===== config.mk =====
export PLATFORM = ihp-sg13g2
export DESIGN_NAME = debug_breakpoint_unit
export DESIGN_NICKNAME = d
export VERILOG_FILES = /design/src/rtl/debug_breakpoint_unit.sv
export SDC_FILE = /design/constraint.sdc
export NUM_CORES = 1
export LEC_CHECK = 0
export ABC_AREA = 1
export BUFFER_PORTS_ARGS = -buffer_cell sg13g2_buf_2
export CORE_MARGIN = 20
export CORE_UTILIZATION = 40
export DETAILED_ROUTE_END_ITERATION = 8
export SETUP_SLACK_MARGIN = 0.3
export SYNTH_ARGS = -nofsm -noshare
export SYNTH_HDL_FRONTEND = slang
export SYNTH_SLANG_ARGS = --single-unit

===== constraint.sdc =====
create_clock -name clock -period 4.45 [get_ports clock]
set_clock_uncertainty 0.1 [all_clocks]
set_input_delay 0.6675 -clock clock [delete_from_list [all_inputs] [get_ports clock]]
set_output_delay 0.6675 -clock clock [all_outputs]
set_load 0.05 [all_outputs]

===== src/rtl/debug_breakpoint_unit.sv =====
// 80386-style debug register set DR0-DR3/DR6/DR7 with address breakpoint
// matching, sticky status and a registered debug trap pulse.
module debug_breakpoint_unit #(
   parameter int NUM_BP     = 4,
   parameter int ADDR_WIDTH = 32
) (
   input  logic                  clock,
   input  logic                  reset,
   input  logic                  write_enable,
   input  logic                  read_enable,
   input  logic [2:0]            write_index,
   input  logic [2:0]            read_index,
   input  logic [31:0]           write_data,
   output logic [31:0]           read_data,
   input  logic                  access_valid,
   input  logic [ADDR_WIDTH-1:0] access_address,
   input  logic [1:0]            access_type,
   input  logic [1:0]            access_length,
   input  logic                  single_step,
   input  logic                  instruction_retire,
   input  logic                  task_switch,
   input  logic                  task_trap,
   output logic                  debug_trap,
   output logic                  gd_fault
);

   function automatic logic [31:0] f_dr7_mask();
      logic [31:0] m;
      m = 32'h0000_2000;
      for (int i = 0; i < NUM_BP; i++) begin
         m[2*i +: 2]    = 2'b11;
         m[16+4*i +: 4] = 4'hF;
      end
      return m;
   endfunction

   function automatic logic [31:0] f_l_mask();
      logic [31:0] m;
      m = '0;
      for (int i = 0; i < NUM_BP; i++)
         m[2*i] = 1'b1;
      return m;
   endfunction

   function automatic logic [ADDR_WIDTH-1:0] win_mask(input logic [1:0] len);
      logic [ADDR_WIDTH-1:0] m;
      unique case (len)
         2'b00:   m = '0;
         2'b01:   m = ADDR_WIDTH'(1);
         default: m = ADDR_WIDTH'(3);
      endcase
      return m;
   endfunction

   localparam logic [31:0] DR7_MASK = f_dr7_mask();
   localparam logic [31:0] L_MASK   = f_l_mask();
   localparam logic [31:0] DR6_MASK =
      32'h0000_E000 | ((32'd1 << NUM_BP) - 32'd1);

   logic [ADDR_WIDTH-1:0] bp_q [NUM_BP];
   logic [31:0]           dr6_q;
   logic [31:0]           dr7_q;

   logic [NUM_BP-1:0]     hit;
   logic                  gd_block;
   logic                  wr_ok;
   logic                  ss_event;
   logic                  tt_event;
   logic [31:0]           ev;
   logic [31:0]           dr6_next;
   logic [31:0]           dr7_next;

   always_comb begin
      read_data = '0;
      for (int i = 0; i < NUM_BP; i++)
         if (read_index == 3'(i))
            read_data[ADDR_WIDTH-1:0] = bp_q[i];
      if (read_index == 3'd6)
         read_data = dr6_q;
      if (read_index == 3'd7)
         read_data = dr7_q;
   end

   // Both sides are masked by the wider window, so any overlap hits.
   always_comb begin
      logic [1:0]            rw;
      logic [1:0]            len;
      logic                  type_ok;
      logic [ADDR_WIDTH-1:0] keep;
      hit     = '0;
      rw      = '0;
      len     = '0;
      type_ok = 1'b0;
      keep    = '0;
      for (int i = 0; i < NUM_BP; i++) begin
         rw  = dr7_q[16+4*i +: 2];
         len = dr7_q[18+4*i +: 2];
         unique case (rw)
            2'b00:   type_ok = (access_type == 2'b00) && (len == 2'b00);
            2'b01:   type_ok = (access_type == 2'b01);
            2'b11:   type_ok = (access_type == 2'b01) ||
                               (access_type == 2'b11);
            default: type_ok = 1'b0;
         endcase
         keep   = ~(win_mask(len) | win_mask(access_length));
         hit[i] = access_valid
                & (dr7_q[2*i] | dr7_q[2*i+1])
                & type_ok
                & ((bp_q[i] & keep) == (access_address & keep));
      end
   end

   always_comb begin
      gd_block = dr7_q[13] & (write_enable | read_enable);
      wr_ok    = write_enable & ~gd_block;
      ss_event = instruction_retire & single_step;
      tt_event = task_switch & task_trap;

      ev               = '0;
      ev[NUM_BP-1:0]   = hit;
      ev[13]           = gd_block;
      ev[14]           = ss_event;
      ev[15]           = tt_event;

      if (wr_ok && write_index == 3'd6)
         dr6_next = (write_data & DR6_MASK) | ev;
      else
         dr6_next = dr6_q | ev;

      if (wr_ok && write_index == 3'd7)
         dr7_next = write_data & DR7_MASK;
      else
         dr7_next = dr7_q;
      if (gd_block)
         dr7_next[13] = 1'b0;
      if (task_switch)
         dr7_next = dr7_next & ~L_MASK;
   end

   always_ff @(posedge clock or posedge reset) begin
      if (reset) begin
         for (int i = 0; i < NUM_BP; i++)
            bp_q[i] <= '0;
         dr6_q      <= '0;
         dr7_q      <= '0;
         debug_trap <= 1'b0;
         gd_fault   <= 1'b0;
      end else begin
         for (int i = 0; i < NUM_BP; i++)
            if (wr_ok && write_index == 3'(i))
               bp_q[i] <= write_data[ADDR_WIDTH-1:0];
         dr6_q      <= dr6_next;
         dr7_q      <= dr7_next;
         debug_trap <= (|hit) | ss_event | tt_event;
         gd_fault   <= gd_block;
      end
   end

endmodule


# [Word-level counts from Yosys, hierarchy flattened]
# Index checks and enable logic that the tools add are counted.
# W data, S select, Z words.
[word_totals] in_bits=83 regBits=194 wordCells=124 output_inout_bits=34
[op_classes] n_mux=19 bitwise=42 eq_ne=29 reduce_logical=25
[ops] cell="$and A32 B32 Y32" n=8
[ops] cell="$mux W32" n=8
[ops] cell="$eq A32 B32 Y1" n=4
[ops] cell="$not A32 Y32" n=4
[ops] cell="$or A32 B32 Y32" n=4
[ops] cell="$or A32 B16 Y32" n=1
[ops] cell="$eq A2 B1 Y1 const B" n=10
[ops] cell="$logic_not A2 Y1" n=10
[ops] cell="$pmux W2 S2" n=5
[ops] cell="$and A1 B1 Y1" n=16
[ops] cell="$or A16 B16 Y16" n=1
[ops] cell="$eq A3 B2 Y1 const B" n=4
[ops] cell="$eq A3 B3 Y1 const B" n=4
[ops] cell="$pmux W1 S3" n=4
[ops] cell="$eq A2 B2 Y1 const B" n=5
[ops] cell="$logic_and A1 B1 Y1" n=10
[ops] cell="$mux W7" n=1
[ops] cell="$or A1 B1 Y1" n=7
[ops] cell="$eq A3 B1 Y1 const B" n=2
[ops] cell="$logic_not A3 Y1" n=2
[ops] cell="$reduce_or A4 Y1" n=1
[ops] cell="$reduce_bool A2 Y1" n=1
[ops] cell="$logic_or A1 B1 Y1" n=1
[ops] cell="$mux W1" n=1
[ops] cell="$not A1 Y1" n=1

# [Depth between registers and ports, before layout]
# Gate-level depths: netlist (run 1).
[depth] word_depth=10 ltp_mapped=12 mapped_depth_nobuf=11

# [Worst setup path before layout (run 1)]
# OpenSTA, ideal clock, no wires.
[synth_timing] path_kind="input -> output" from="in read_index[1]" to="out read_data[14]" t_required_ps=3682 path_stages=6 setup_slack_ps=2247 path_buffers=1 t_arrival_ps=1436 cell_sequence="nor2_1 -> nand2_1 -> inv_1 -> buf_2 -> a22oi_1 -> nand4_1"
[synth_via] elab_chain_cells=7 word_cells_on_any_way=12 cone_classes="5 x eq/ne; 6 x mux; 1 x reduce/logical"
[synth_lines] element="start, declared" line="12" source="input logic [2:0] read_index,"
[synth_lines] element="$logic_not A3 Y1" line="76" source="if (read_index == 3'(i))"
[synth_lines] element="$mux W32 (4 in series)" line="76"
[synth_lines] element="$mux W32" line="78" source="if (read_index == 3'd6)"
[synth_lines] element="$mux W32 *" line="80" source="if (read_index == 3'd7)"
[synth_lines] element="end, declared" line="14" source="output logic [31:0] read_data,"
# Every way passes the cells marked *; elsewhere a longest branch is shown, timed or not.

# [Final worst setup path (run 1)]
[layout_timing] from="in read_index[1]" to="out read_data[25]"
# Same word-level chain as after synthesis.

==> results.yml, run 1 <==
outcome:
  status: "complete, but fails checks"
  failed_checks: "max-fanout violations"
layout:
  diodes: 0
  final_layout_size_suffix_gt1_share_pct: 17.21
  layoutNonFillerInstCount: 1371
  fin_nets: 1454
  finish.instance_area_sq_um: 19410
  mostFrequentLayoutCell: "nand2_1"
  area_growth_syn_to_layout_pct: 12.71
  final_cell_mix: "nand2_1 (278), dfrbpq_1 (162), o21ai_1 (147), buf_2 (116), nor2_1 (114)"
worst_setup_path:
  highest_net_fanout_along_the_worst_path: 8
  cp.required_ns: 3.68
  timing.reg2reg.worst_path_depth: 8
  worst-r2r-setup-slack_ns: 2.67
  reg2reg_from: "dr7_q[13]"
  critical_path_arrival_ns: 1.81
  r2r_end: "dr7_q[19]"
  worstSetupPathType: "input port to primary output"
  endpoint_type_of_the_worst_setup_path: "primary output"
  launching_element_type_of_the_critical_path: "input port"
floorplanning:
  pin_count: 117
  design.core.area_sq_um: 42230
  floorplan.die.height_microns: 247.5
  die-area_sq_um: 61250
  start_util_pct: 40.78
  placement_rows: 54
  die_width_microns: 247.5
  tapCellCount: 0
synthesis:
  synth.net_count: 1255
  netlist_instances: 1172
  syn_area_sq_um: 17220
  synth.ff_latch_count: 162
  yosys_most_used_dff: "dfrbpq_1"
  synth_seq_area_share_pct: 46.09
  yosysWarnings: 1
  yosysUniqueCellTypes: 27
  synth.avg_cell_area_sq_um: 14.69
timing:
  post_layout_minimum_cycle_time_ns: 2.578
  setup_viol_count_final: 0
  fin_ws_ns: 1.872
  grt_setup_unrepaired: "no"
  timing_worst_slew_pin_value_ns: 0.4804
  fmaxAchievable_mhz: 387.9
  timing_max_transition_violations_final: 0
  drv_fanout: 1
  setup-tns-final_ns: 0
  final.period_utilization_pct: 57.93
  slew_headroom_pct: 80.84
  timing.final.hold_violations: 0
placed_design:
  routabilityCongestion: 0.5231
  place_worst_setup_slack_ns: 1.895
  io_buffers: 116
  detailed_place.area_sq_um: 17890
  dpl.cell_count: 1320
  detail_placement_hpwl_mm: 36.92
run:
  cap_violations: 0
grt:
  grt-busiest-layer: "Metal2"
  gr-usage-metal2_pct: 22.99
  wire_length_of_the_first_global_routing_pass_mm: 65.26
  grt_max_degree: 17
  track_usage_pct: 9.642
  antenna_found_initial: 0
  grt_util_metal3_pct: 16.26
  metal4_resource_use_gr_pct: 0
  global_route_overflow: 0
  number_of_global_route_vias_before_repair: 8576
route:
  routed_wire_length_per_instance_microns: 32.74
  drt_pass1_iterations: 5
  drt-total-wl_mm: 44.89
  vias: 8749
  dr.first_iter.drc_count: 582
  detail-route-antenna-nets: 0
  drt_drc_violations_left: 0
  detail_route.vias_per_cell: 6.381
cts:
  root_buffer: "buf_8"
  cts_tree: "done"
  cts.htree.levels: 5
  clock_sinks: 162
  ctsLongestPathBuffers: 3
  clk_latency_ns: 0.39
  post_cts_resized: 0
  worst_path_clk_slew_ns: 0.03
  cts_setup_buffers: 0
  tritoncts.num_buffers: 49
  ctsHoldBuffers: 0
power_and_ir_drop:
  total_power_w: 0.005299
  power.ir.vdd_worst_mv: 6.768
  p_leak_nw: 1528
  powerDensity_nw_per_um2: 273.0
worst_hold_path:
  worst_hold_path_type: "flip-flop to flip-flop"
  timing.hold.worst.start: "bp_q[5]"
  holdPathEnd: "bp_q[5]"
  hold_path_depth: 2
==> area by class of cell <==
class,instances,area (sq um)
inverter,107,649.6
multi-input combinational,843,7588
sequential,162,7936
clock inverter,2,10.89
timing repair buffer,208,1720
fill,2595,22820
clock buffer,49,1504
==> layer usage <==
metal | routed length, microns | share of wire (%)
Metal2 | 21650 | 48
Metal4 | 2170 | 4.8
Metal5 | 28 | 0.062
Metal3 | 21040 | 47
==> where the power goes <==
part / internal, W / switching, W
registers: 0.00251 / 0.000327
logic: 0.000353 / 0.000545
clock network: 0.00107 / 0.000497
total: 0.00393 / 0.00137
==> flip-flops by register name, summed over array words and instances, names as in the netlist <==
name / flops
dr7_q: 25
gd_fault: 1
bp_q: 128
debug_trap: 1
dr6_q: 7
==> metrics by stage <==
stage / hold slack, ns / util (%)
global placement: 0.1938 / 42.37
global route: 0.2258 / 45.96
CTS: 0.2093 / 45.96
finish: 0.2084 / 45.96
floorplan: 0.1773 / -
detailed placement: 0.2026 / 42.37
==> worst max path at each step <==
stage / to / slack, ns / cells after the start / start
after floorplan: bp_q[0] / 0.72 / 1 / reset
after global placement: read_data[15] / 1.93 / 9 / read_index[2]
after detailed placement: read_data[15] / 1.89 / 9 / read_index[2]
after CTS: read_data[9] / 1.89 / 9 / read_index[0]
after global routing: read_data[9] / 1.78 / 9 / read_index[0]
final: read_data[25] / 1.87 / 8 / read_index[1]
==> worst max-delay path, stage by stage <==
cell and delay [ns]:
buf_2 0.07, nand2_1 0.09, nor2_2 0.18, buf_1 0.22, buf_1 0.21, a22oi_1 0.11
nand3_1 0.10, buf_2 0.17
==> cell families after synthesis <==
group,Yosys count,share of synthesized area [%]
simple gates,514,23.64
compound gates,257,14.35
flops,162,46.09
xor+xnor,72,6.070
buf+inv,167,9.853
==> cells in the mapped netlist (11+ instances only) <==
cell type	instances	area (sq um)
nand3_1	42	381.0
o21ai_1	147	1334
buf_2	15	136.1
nor2_1	114	827.4
nor2b_1	12	108.9
buf_8	25	589.7
nand2_2	11	119.8
dfrbpq_1	162	7936
nor2_2	27	293.9
inv_2	22	159.7
xnor2_1	52	754.8
a22oi_1	75	813.6
nand2_1	278	2018
inv_1	80	435.5
buf_4	19	275.8
xor2_1	20	290.3
a21oi_1	34	308.4
No activity file was read; power rests on OpenSTA's default activity.
==> run 2: changes to the inputs <==
==> constraint.sdc (replaced) <==
create_clock -name clock -period 2.42 [get_ports clock]
set_clock_uncertainty 0.1 [all_clocks]
set_input_delay 0.363 -clock clock [delete_from_list [all_inputs] [get_ports clock]]
set_output_delay 0.363 -clock clock [all_outputs]
set_load 0.05 [all_outputs]
==> results.yml, run 2 (same netlist as run 1, synthesis figures left out) <==
outcome:
  status: "complete, but fails checks"
  failed_checks: "max-fanout violations"
route:
  detail-route-antenna-nets: 0
  drt_drc_violations_left: 0
  dr.first_iter.drc_count: 564
  detail_route.vias_per_cell: 6.498
  drt_pass1_iterations: 5
  routed_wire_length_per_instance_microns: 33.39
  vias: 9006
  drt-total-wl_mm: 46.28
cts:
  cts_setup_buffers: 0
  ctsLongestPathBuffers: 3
  worst_path_clk_slew_ns: 0.03
  ctsHoldBuffers: 0
  clk_latency_ns: 0.38
  cts_tree: "done"
  cts.htree.levels: 5
  clock_sinks: 162
  post_cts_resized: 0
  tritoncts.num_buffers: 49
  root_buffer: "buf_8"
layout:
  mostFrequentLayoutCell: "nand2_1"
  area_growth_syn_to_layout_pct: 13.48
  final_cell_mix: "nand2_1 (278), dfrbpq_1 (162), o21ai_1 (147), buf_2 (128), nor2_1 (114)"
  largest_register_ffs: 128
  diodes: 0
  filler_cell_count: 2586
  final_layout_size_suffix_gt1_share_pct: 17.97
  layoutNonFillerInstCount: 1386
  fin_nets: 1469
  largestRegisters: "bp_q x128, dr7_q x25, dr6_q x7"
  post_route_utilization_pct: 46.27
  regMostFlops: "bp_q"
floorplanning:
  die-area_sq_um: 61250
  design.core.area_sq_um: 42230
  tapCellCount: 0
  floorplan.die.height_microns: 247.5
  die_width_microns: 247.5
  pin_count: 117
  start_util_pct: 40.78
  placement_rows: 54
grt:
  antenna_found_initial: 0
  grt_max_degree: 17
  global_route_overflow: 0
  track_usage_pct: 9.920
  number_of_global_route_vias_before_repair: 8842
  wire_length_of_the_first_global_routing_pass_mm: 67.28
worst_setup_path:
  launching_element_type_of_the_critical_path: "input port"
  highest_net_fanout_along_the_worst_path: 8
  worstSetupPathType: "input port to primary output"
  r2r_end: "dr7_q[4]"
  endpoint: "read_data[15]"
  timing.reg2reg.worst_path_depth: 8
  reg2reg_from: "dr7_q[13]"
  endpoint_type_of_the_worst_setup_path: "primary output"
  cp.required_ns: 1.96
  critical_path_arrival_ns: 1.54
  worst-r2r-setup-slack_ns: 0.85
  crit_start: "read_index[2]"
placed_design:
  routabilityCongestion: 0.5331
  dpl.cell_count: 1335
  detail_placement_hpwl_mm: 37.65
  io_buffers: 116
timing:
  drv_fanout: 1
  timing_max_transition_violations_final: 0
  post_layout_minimum_cycle_time_ns: 2.008
  slew_headroom_pct: 83.52
  timing_worst_slew_pin_value_ns: 0.4131
  setup_viol_count_final: 0
  grt_setup_unrepaired: "no"
  timing.final.hold_violations: 0
  final.period_utilization_pct: 82.97
  fmaxAchievable_mhz: 498.0
  setup-tns-final_ns: 0
  fin_hold_ws_ns: 0.06106
power_and_ir_drop:
  p_leak_nw: 1520
  internal-power_w: 0.007227
  combinationalPowerShare_pct: 17.1
  switchingPower_w: 0.002556
  seq_power_share_pct: 53.4
  netSwitchingFraction_pct: 26.12
  share_clk_of_total_power_pct: 29.5
  total_power_w: 0.009785
  powerDensity_nw_per_um2: 500.7
  power.ir.vdd_worst_mv: 34.76
run:
  cap_violations: 0
worst_hold_path:
  worst_hold_path_type: "input port to flip-flop"
[run 2: metrics by stage]
step	setup slack, ns	instance area [sq um]
5_1_grt	0.3326	19540
6_report	0.4122	19540
3_3_place_gp	0.4597	18030
3_5_place_dp	0.4218	18030
4_1_cts	0.4202	19540
2_1_floorplan	0.3448	17220
[run 2: power by group through the flow]
| stage | Sequential (W) | Combinational [W] | Clock (W) |
|---|---|---|---|
| finish | 0.00522 | 0.00167 | 0.00289 |
| global route | 0.00529 | 0.00185 | 0.00300 |
| CTS | 0.00521 | 0.00167 | 0.00288 |
| detailed placement | 0.00522 | 0.00165 | 0 |
| global placement | 0.00523 | 0.00162 | 0 |
| floorplan | 0.00496 | 0.00121 | 0 |
[run 2: layer usage]
layer	vias up	global-route usage (%)	wire, microns
Metal1	4382	-	-
Metal2	4283	23.70	22210
Metal3	335	16.57	21530
Metal4	6	0.1566	2491
Metal5	-	0	54
[run 2: worst max-delay path, cell delays in order]
cell and delay [ns]:
buf_2 0.08, nor2_1 0.09, nand2_1 0.09, inv_1 0.20, buf_2 0.20, buf_2 0.17
a22oi_1 0.08, nand3_1 0.11, buf_2 0.17
[run 2: worst min path at each step]
stage	to	start	cells past startpoint	slack, ns
2_1_floorplan	bp_q[97]	bp_q[97]	2	0.18
3_3_place_gp	bp_q[97]	bp_q[97]	2	0.20
3_5_place_dp	bp_q[9]	bp_q[9]	2	0.20
4_1_cts	dr7_q[23]	write_data[23]	3	0.04
5_1_grt	dr7_q[23]	write_data[23]	3	0.02
6_report	dr7_q[23]	write_data[23]	3	0.06
[run 2: area by class of cell]
class | count | area, sq um | area share [%]
timing repair buffer | 223 | 1851 | 9.471
sequential | 162 | 7936 | 40.61
clock buffer | 49 | 1504 | 7.697
inverter | 107 | 651.4 | 3.333
clock inverter | 2 | 10.89 | 0.05571
multi-input combinational | 843 | 7588 | 38.83
==> run 3: changes to the inputs <==
==> constraint.sdc (replaced) <==
create_clock -name clock -period 1.8 [get_ports clock]
set_clock_uncertainty 0.1 [all_clocks]
set_input_delay 0.27 -clock clock [delete_from_list [all_inputs] [get_ports clock]]
set_output_delay 0.27 -clock clock [all_outputs]
set_load 0.05 [all_outputs]
==> results.yml, run 3 (same netlist as run 1, synthesis figures left out) <==
outcome:
  status: "complete, but fails checks"
  failed_checks: "max-fanout violations"
route:
  detail_route.vias_per_cell: 6.428
  detail-route-antenna-nets: 0
  routed_wire_length_per_instance_microns: 32.81
  dr.first_iter.drc_count: 619
  drt_drc_violations_left: 0
  vias: 9089
  drt-total-wl_mm: 46.39
  drt_pass1_iterations: 4
power_and_ir_drop:
  switchingPower_w: 0.003422
  seq_power_share_pct: 52.9
  powerDensity_nw_per_um2: 653.5
  power.ir.vdd_worst_mv: 32.32
  netSwitchingFraction_pct: 25.90
  internal-power_w: 0.009788
  combinationalPowerShare_pct: 17.7
  p_leak_nw: 1497
  share_clk_of_total_power_pct: 29.4
timing:
  timing_max_transition_violations_final: 0
  timing.final.hold_violations: 0
  fmaxAchievable_mhz: 676.5
  timing_worst_slew_pin_value_ns: 0.2708
  grt_setup_unrepaired: "yes"
  fin_hold_ws_ns: 0.03243
  post_layout_minimum_cycle_time_ns: 1.478
  setup_viol_count_final: 0
  fin_ws_ns: 0.3219
  slew_headroom_pct: 89.20
  final.period_utilization_pct: 82.12
  drv_fanout: 1
  setup-tns-final_ns: 0
placed_design:
  routabilityCongestion: 0.5249
  place_worst_setup_slack_ns: 0.2095
  detail_placement_hpwl_mm: 37.85
  dpl.cell_count: 1348
  detailed_place.area_sq_um: 18230
  io_buffers: 116
worst_setup_path:
  highest_net_fanout_along_the_worst_path: 7
  launching_element_type_of_the_critical_path: "input port"
  critical_path_arrival_ns: 1.11
  worst-r2r-setup-slack_ns: 0.40
  r2r_end: "dr6_q[14]"
  crit_start: "read_index[2]"
  timing.reg2reg.worst_path_depth: 7
  worstSetupPathType: "input port to primary output"
  reg2reg_from: "dr7_q[13]"
  endpoint_type_of_the_worst_setup_path: "primary output"
  cp.required_ns: 1.43
cts:
  worst_path_clk_slew_ns: 0.03
  root_buffer: "buf_8"
  cts_tree: "done"
  clock_sinks: 162
  ctsLongestPathBuffers: 3
  tritoncts.num_buffers: 49
  clk_latency_ns: 0.38
  cts.htree.levels: 5
grt:
  antenna_found_initial: 0
  wire_length_of_the_first_global_routing_pass_mm: 67.77
  track_usage_pct: 9.947
  global_route_overflow: 0
  grt_max_degree: 17
  number_of_global_route_vias_before_repair: 8922
layout:
  diodes: 0
  largestRegisters: "bp_q x128, dr7_q x25, dr6_q x7"
  finish.instance_area_sq_um: 20210
  fin_nets: 1497
  total_area_of_multi_input_combinational_cells_sq_um: 7606
  area_occupied_by_registers_sq_um: 7936
  largest_register_ffs: 128
  area_growth_syn_to_layout_pct: 17.38
  filler_cell_count: 2530
  final_cell_mix: "nand2_1 (274), dfrbpq_1 (162), o21ai_1 (147), nor2_1 (113), buf_2 (110)"
  layoutNonFillerInstCount: 1414
  final_layout_size_suffix_gt1_share_pct: 19.09
  mostFrequentLayoutCell: "nand2_1"
  regMostFlops: "bp_q"
floorplanning:
  placement_rows: 54
  die-area_sq_um: 61250
  tapCellCount: 0
  design.core.area_sq_um: 42230
  die_width_microns: 247.5
  pin_count: 117
  floorplan.die.height_microns: 247.5
  start_util_pct: 40.78
worst_hold_path:
  hold_path_depth: 3
  worst_hold_path_type: "input port to flip-flop"
  timing.hold.worst.start: "write_data[8]"
  holdPathEnd: "bp_q[8]"
run:
  cap_violations: 0
## run 3: layout make-up
cell class / instances / area share (%)
clock buffer: 49 / 7.441
clock inverter: 2 / 0.05386
inverter: 107 / 3.312
multi-input combinational: 843 / 37.63
sequential: 162 / 39.26
timing repair buffer: 251 / 12.31
## run 3: power by group through the flow
stage	Clock, W	Combinational [W]	Sequential, W
6_report	0.00388	0.00234	0.00699
5_1_grt	0.00403	0.00258	0.00708
3_5_place_dp	0	0.00224	0.00701
3_3_place_gp	0	0.00220	0.00701
4_1_cts	0.00387	0.00228	0.00698
2_1_floorplan	0	0.00163	0.00666
## run 3: worst max-delay path by stage
stage          cells past startpoint  slack, ns       endpoint
3_3_place_gp                       9       0.22  read_data[24]
2_1_floorplan                      6       0.39  read_data[14]
4_1_cts                            9       0.29  read_data[14]
5_1_grt                            7       0.27      dr6_q[14]
3_5_place_dp                       7       0.21      bp_q[107]
6_report                          10       0.32   read_data[6]
## run 3: worst max-delay path, stage by stage
cell and delay (ns):
buf_4 0.08, nor2_2 0.05, nand2_2 0.04, inv_4 0.06
buf_1 0.08, buf_1 0.07, buf_1 0.07, a22oi_1 0.08
nand4_1 0.15, buf_4 0.15
## run 3: routing by layer
layer   track usage (%)  up-vias  part of all wire, %  wire, microns
Metal1                -     4436                    -              -
Metal2            24.13     4268                   48          22440
Metal3            16.21      383                   46          21150
Metal5                0        -                0.052             24
Metal4           0.3060        2                  6.0           2782
## run 3: what timing repair did
action / 4_1_cts / 5_1_grt
setup buffers: 0 / 8
gates cloned: 0 / 0
resized for setup: 17 / 29
setup endpoints to repair: 28 / 46
hold endpoints to repair: 2 / 5
hold buffers: 2 / 5
pin swaps: 3 / 9
## run 3: metrics by stage
stage / utilization [%] / power (W)
floorplan: - / 0.008293
global placement: 43.18 / 0.009204
detailed placement: 43.18 / 0.009250
CTS: 47.04 / 0.01313
global route: 47.87 / 0.01370
finish: 47.87 / 0.01321
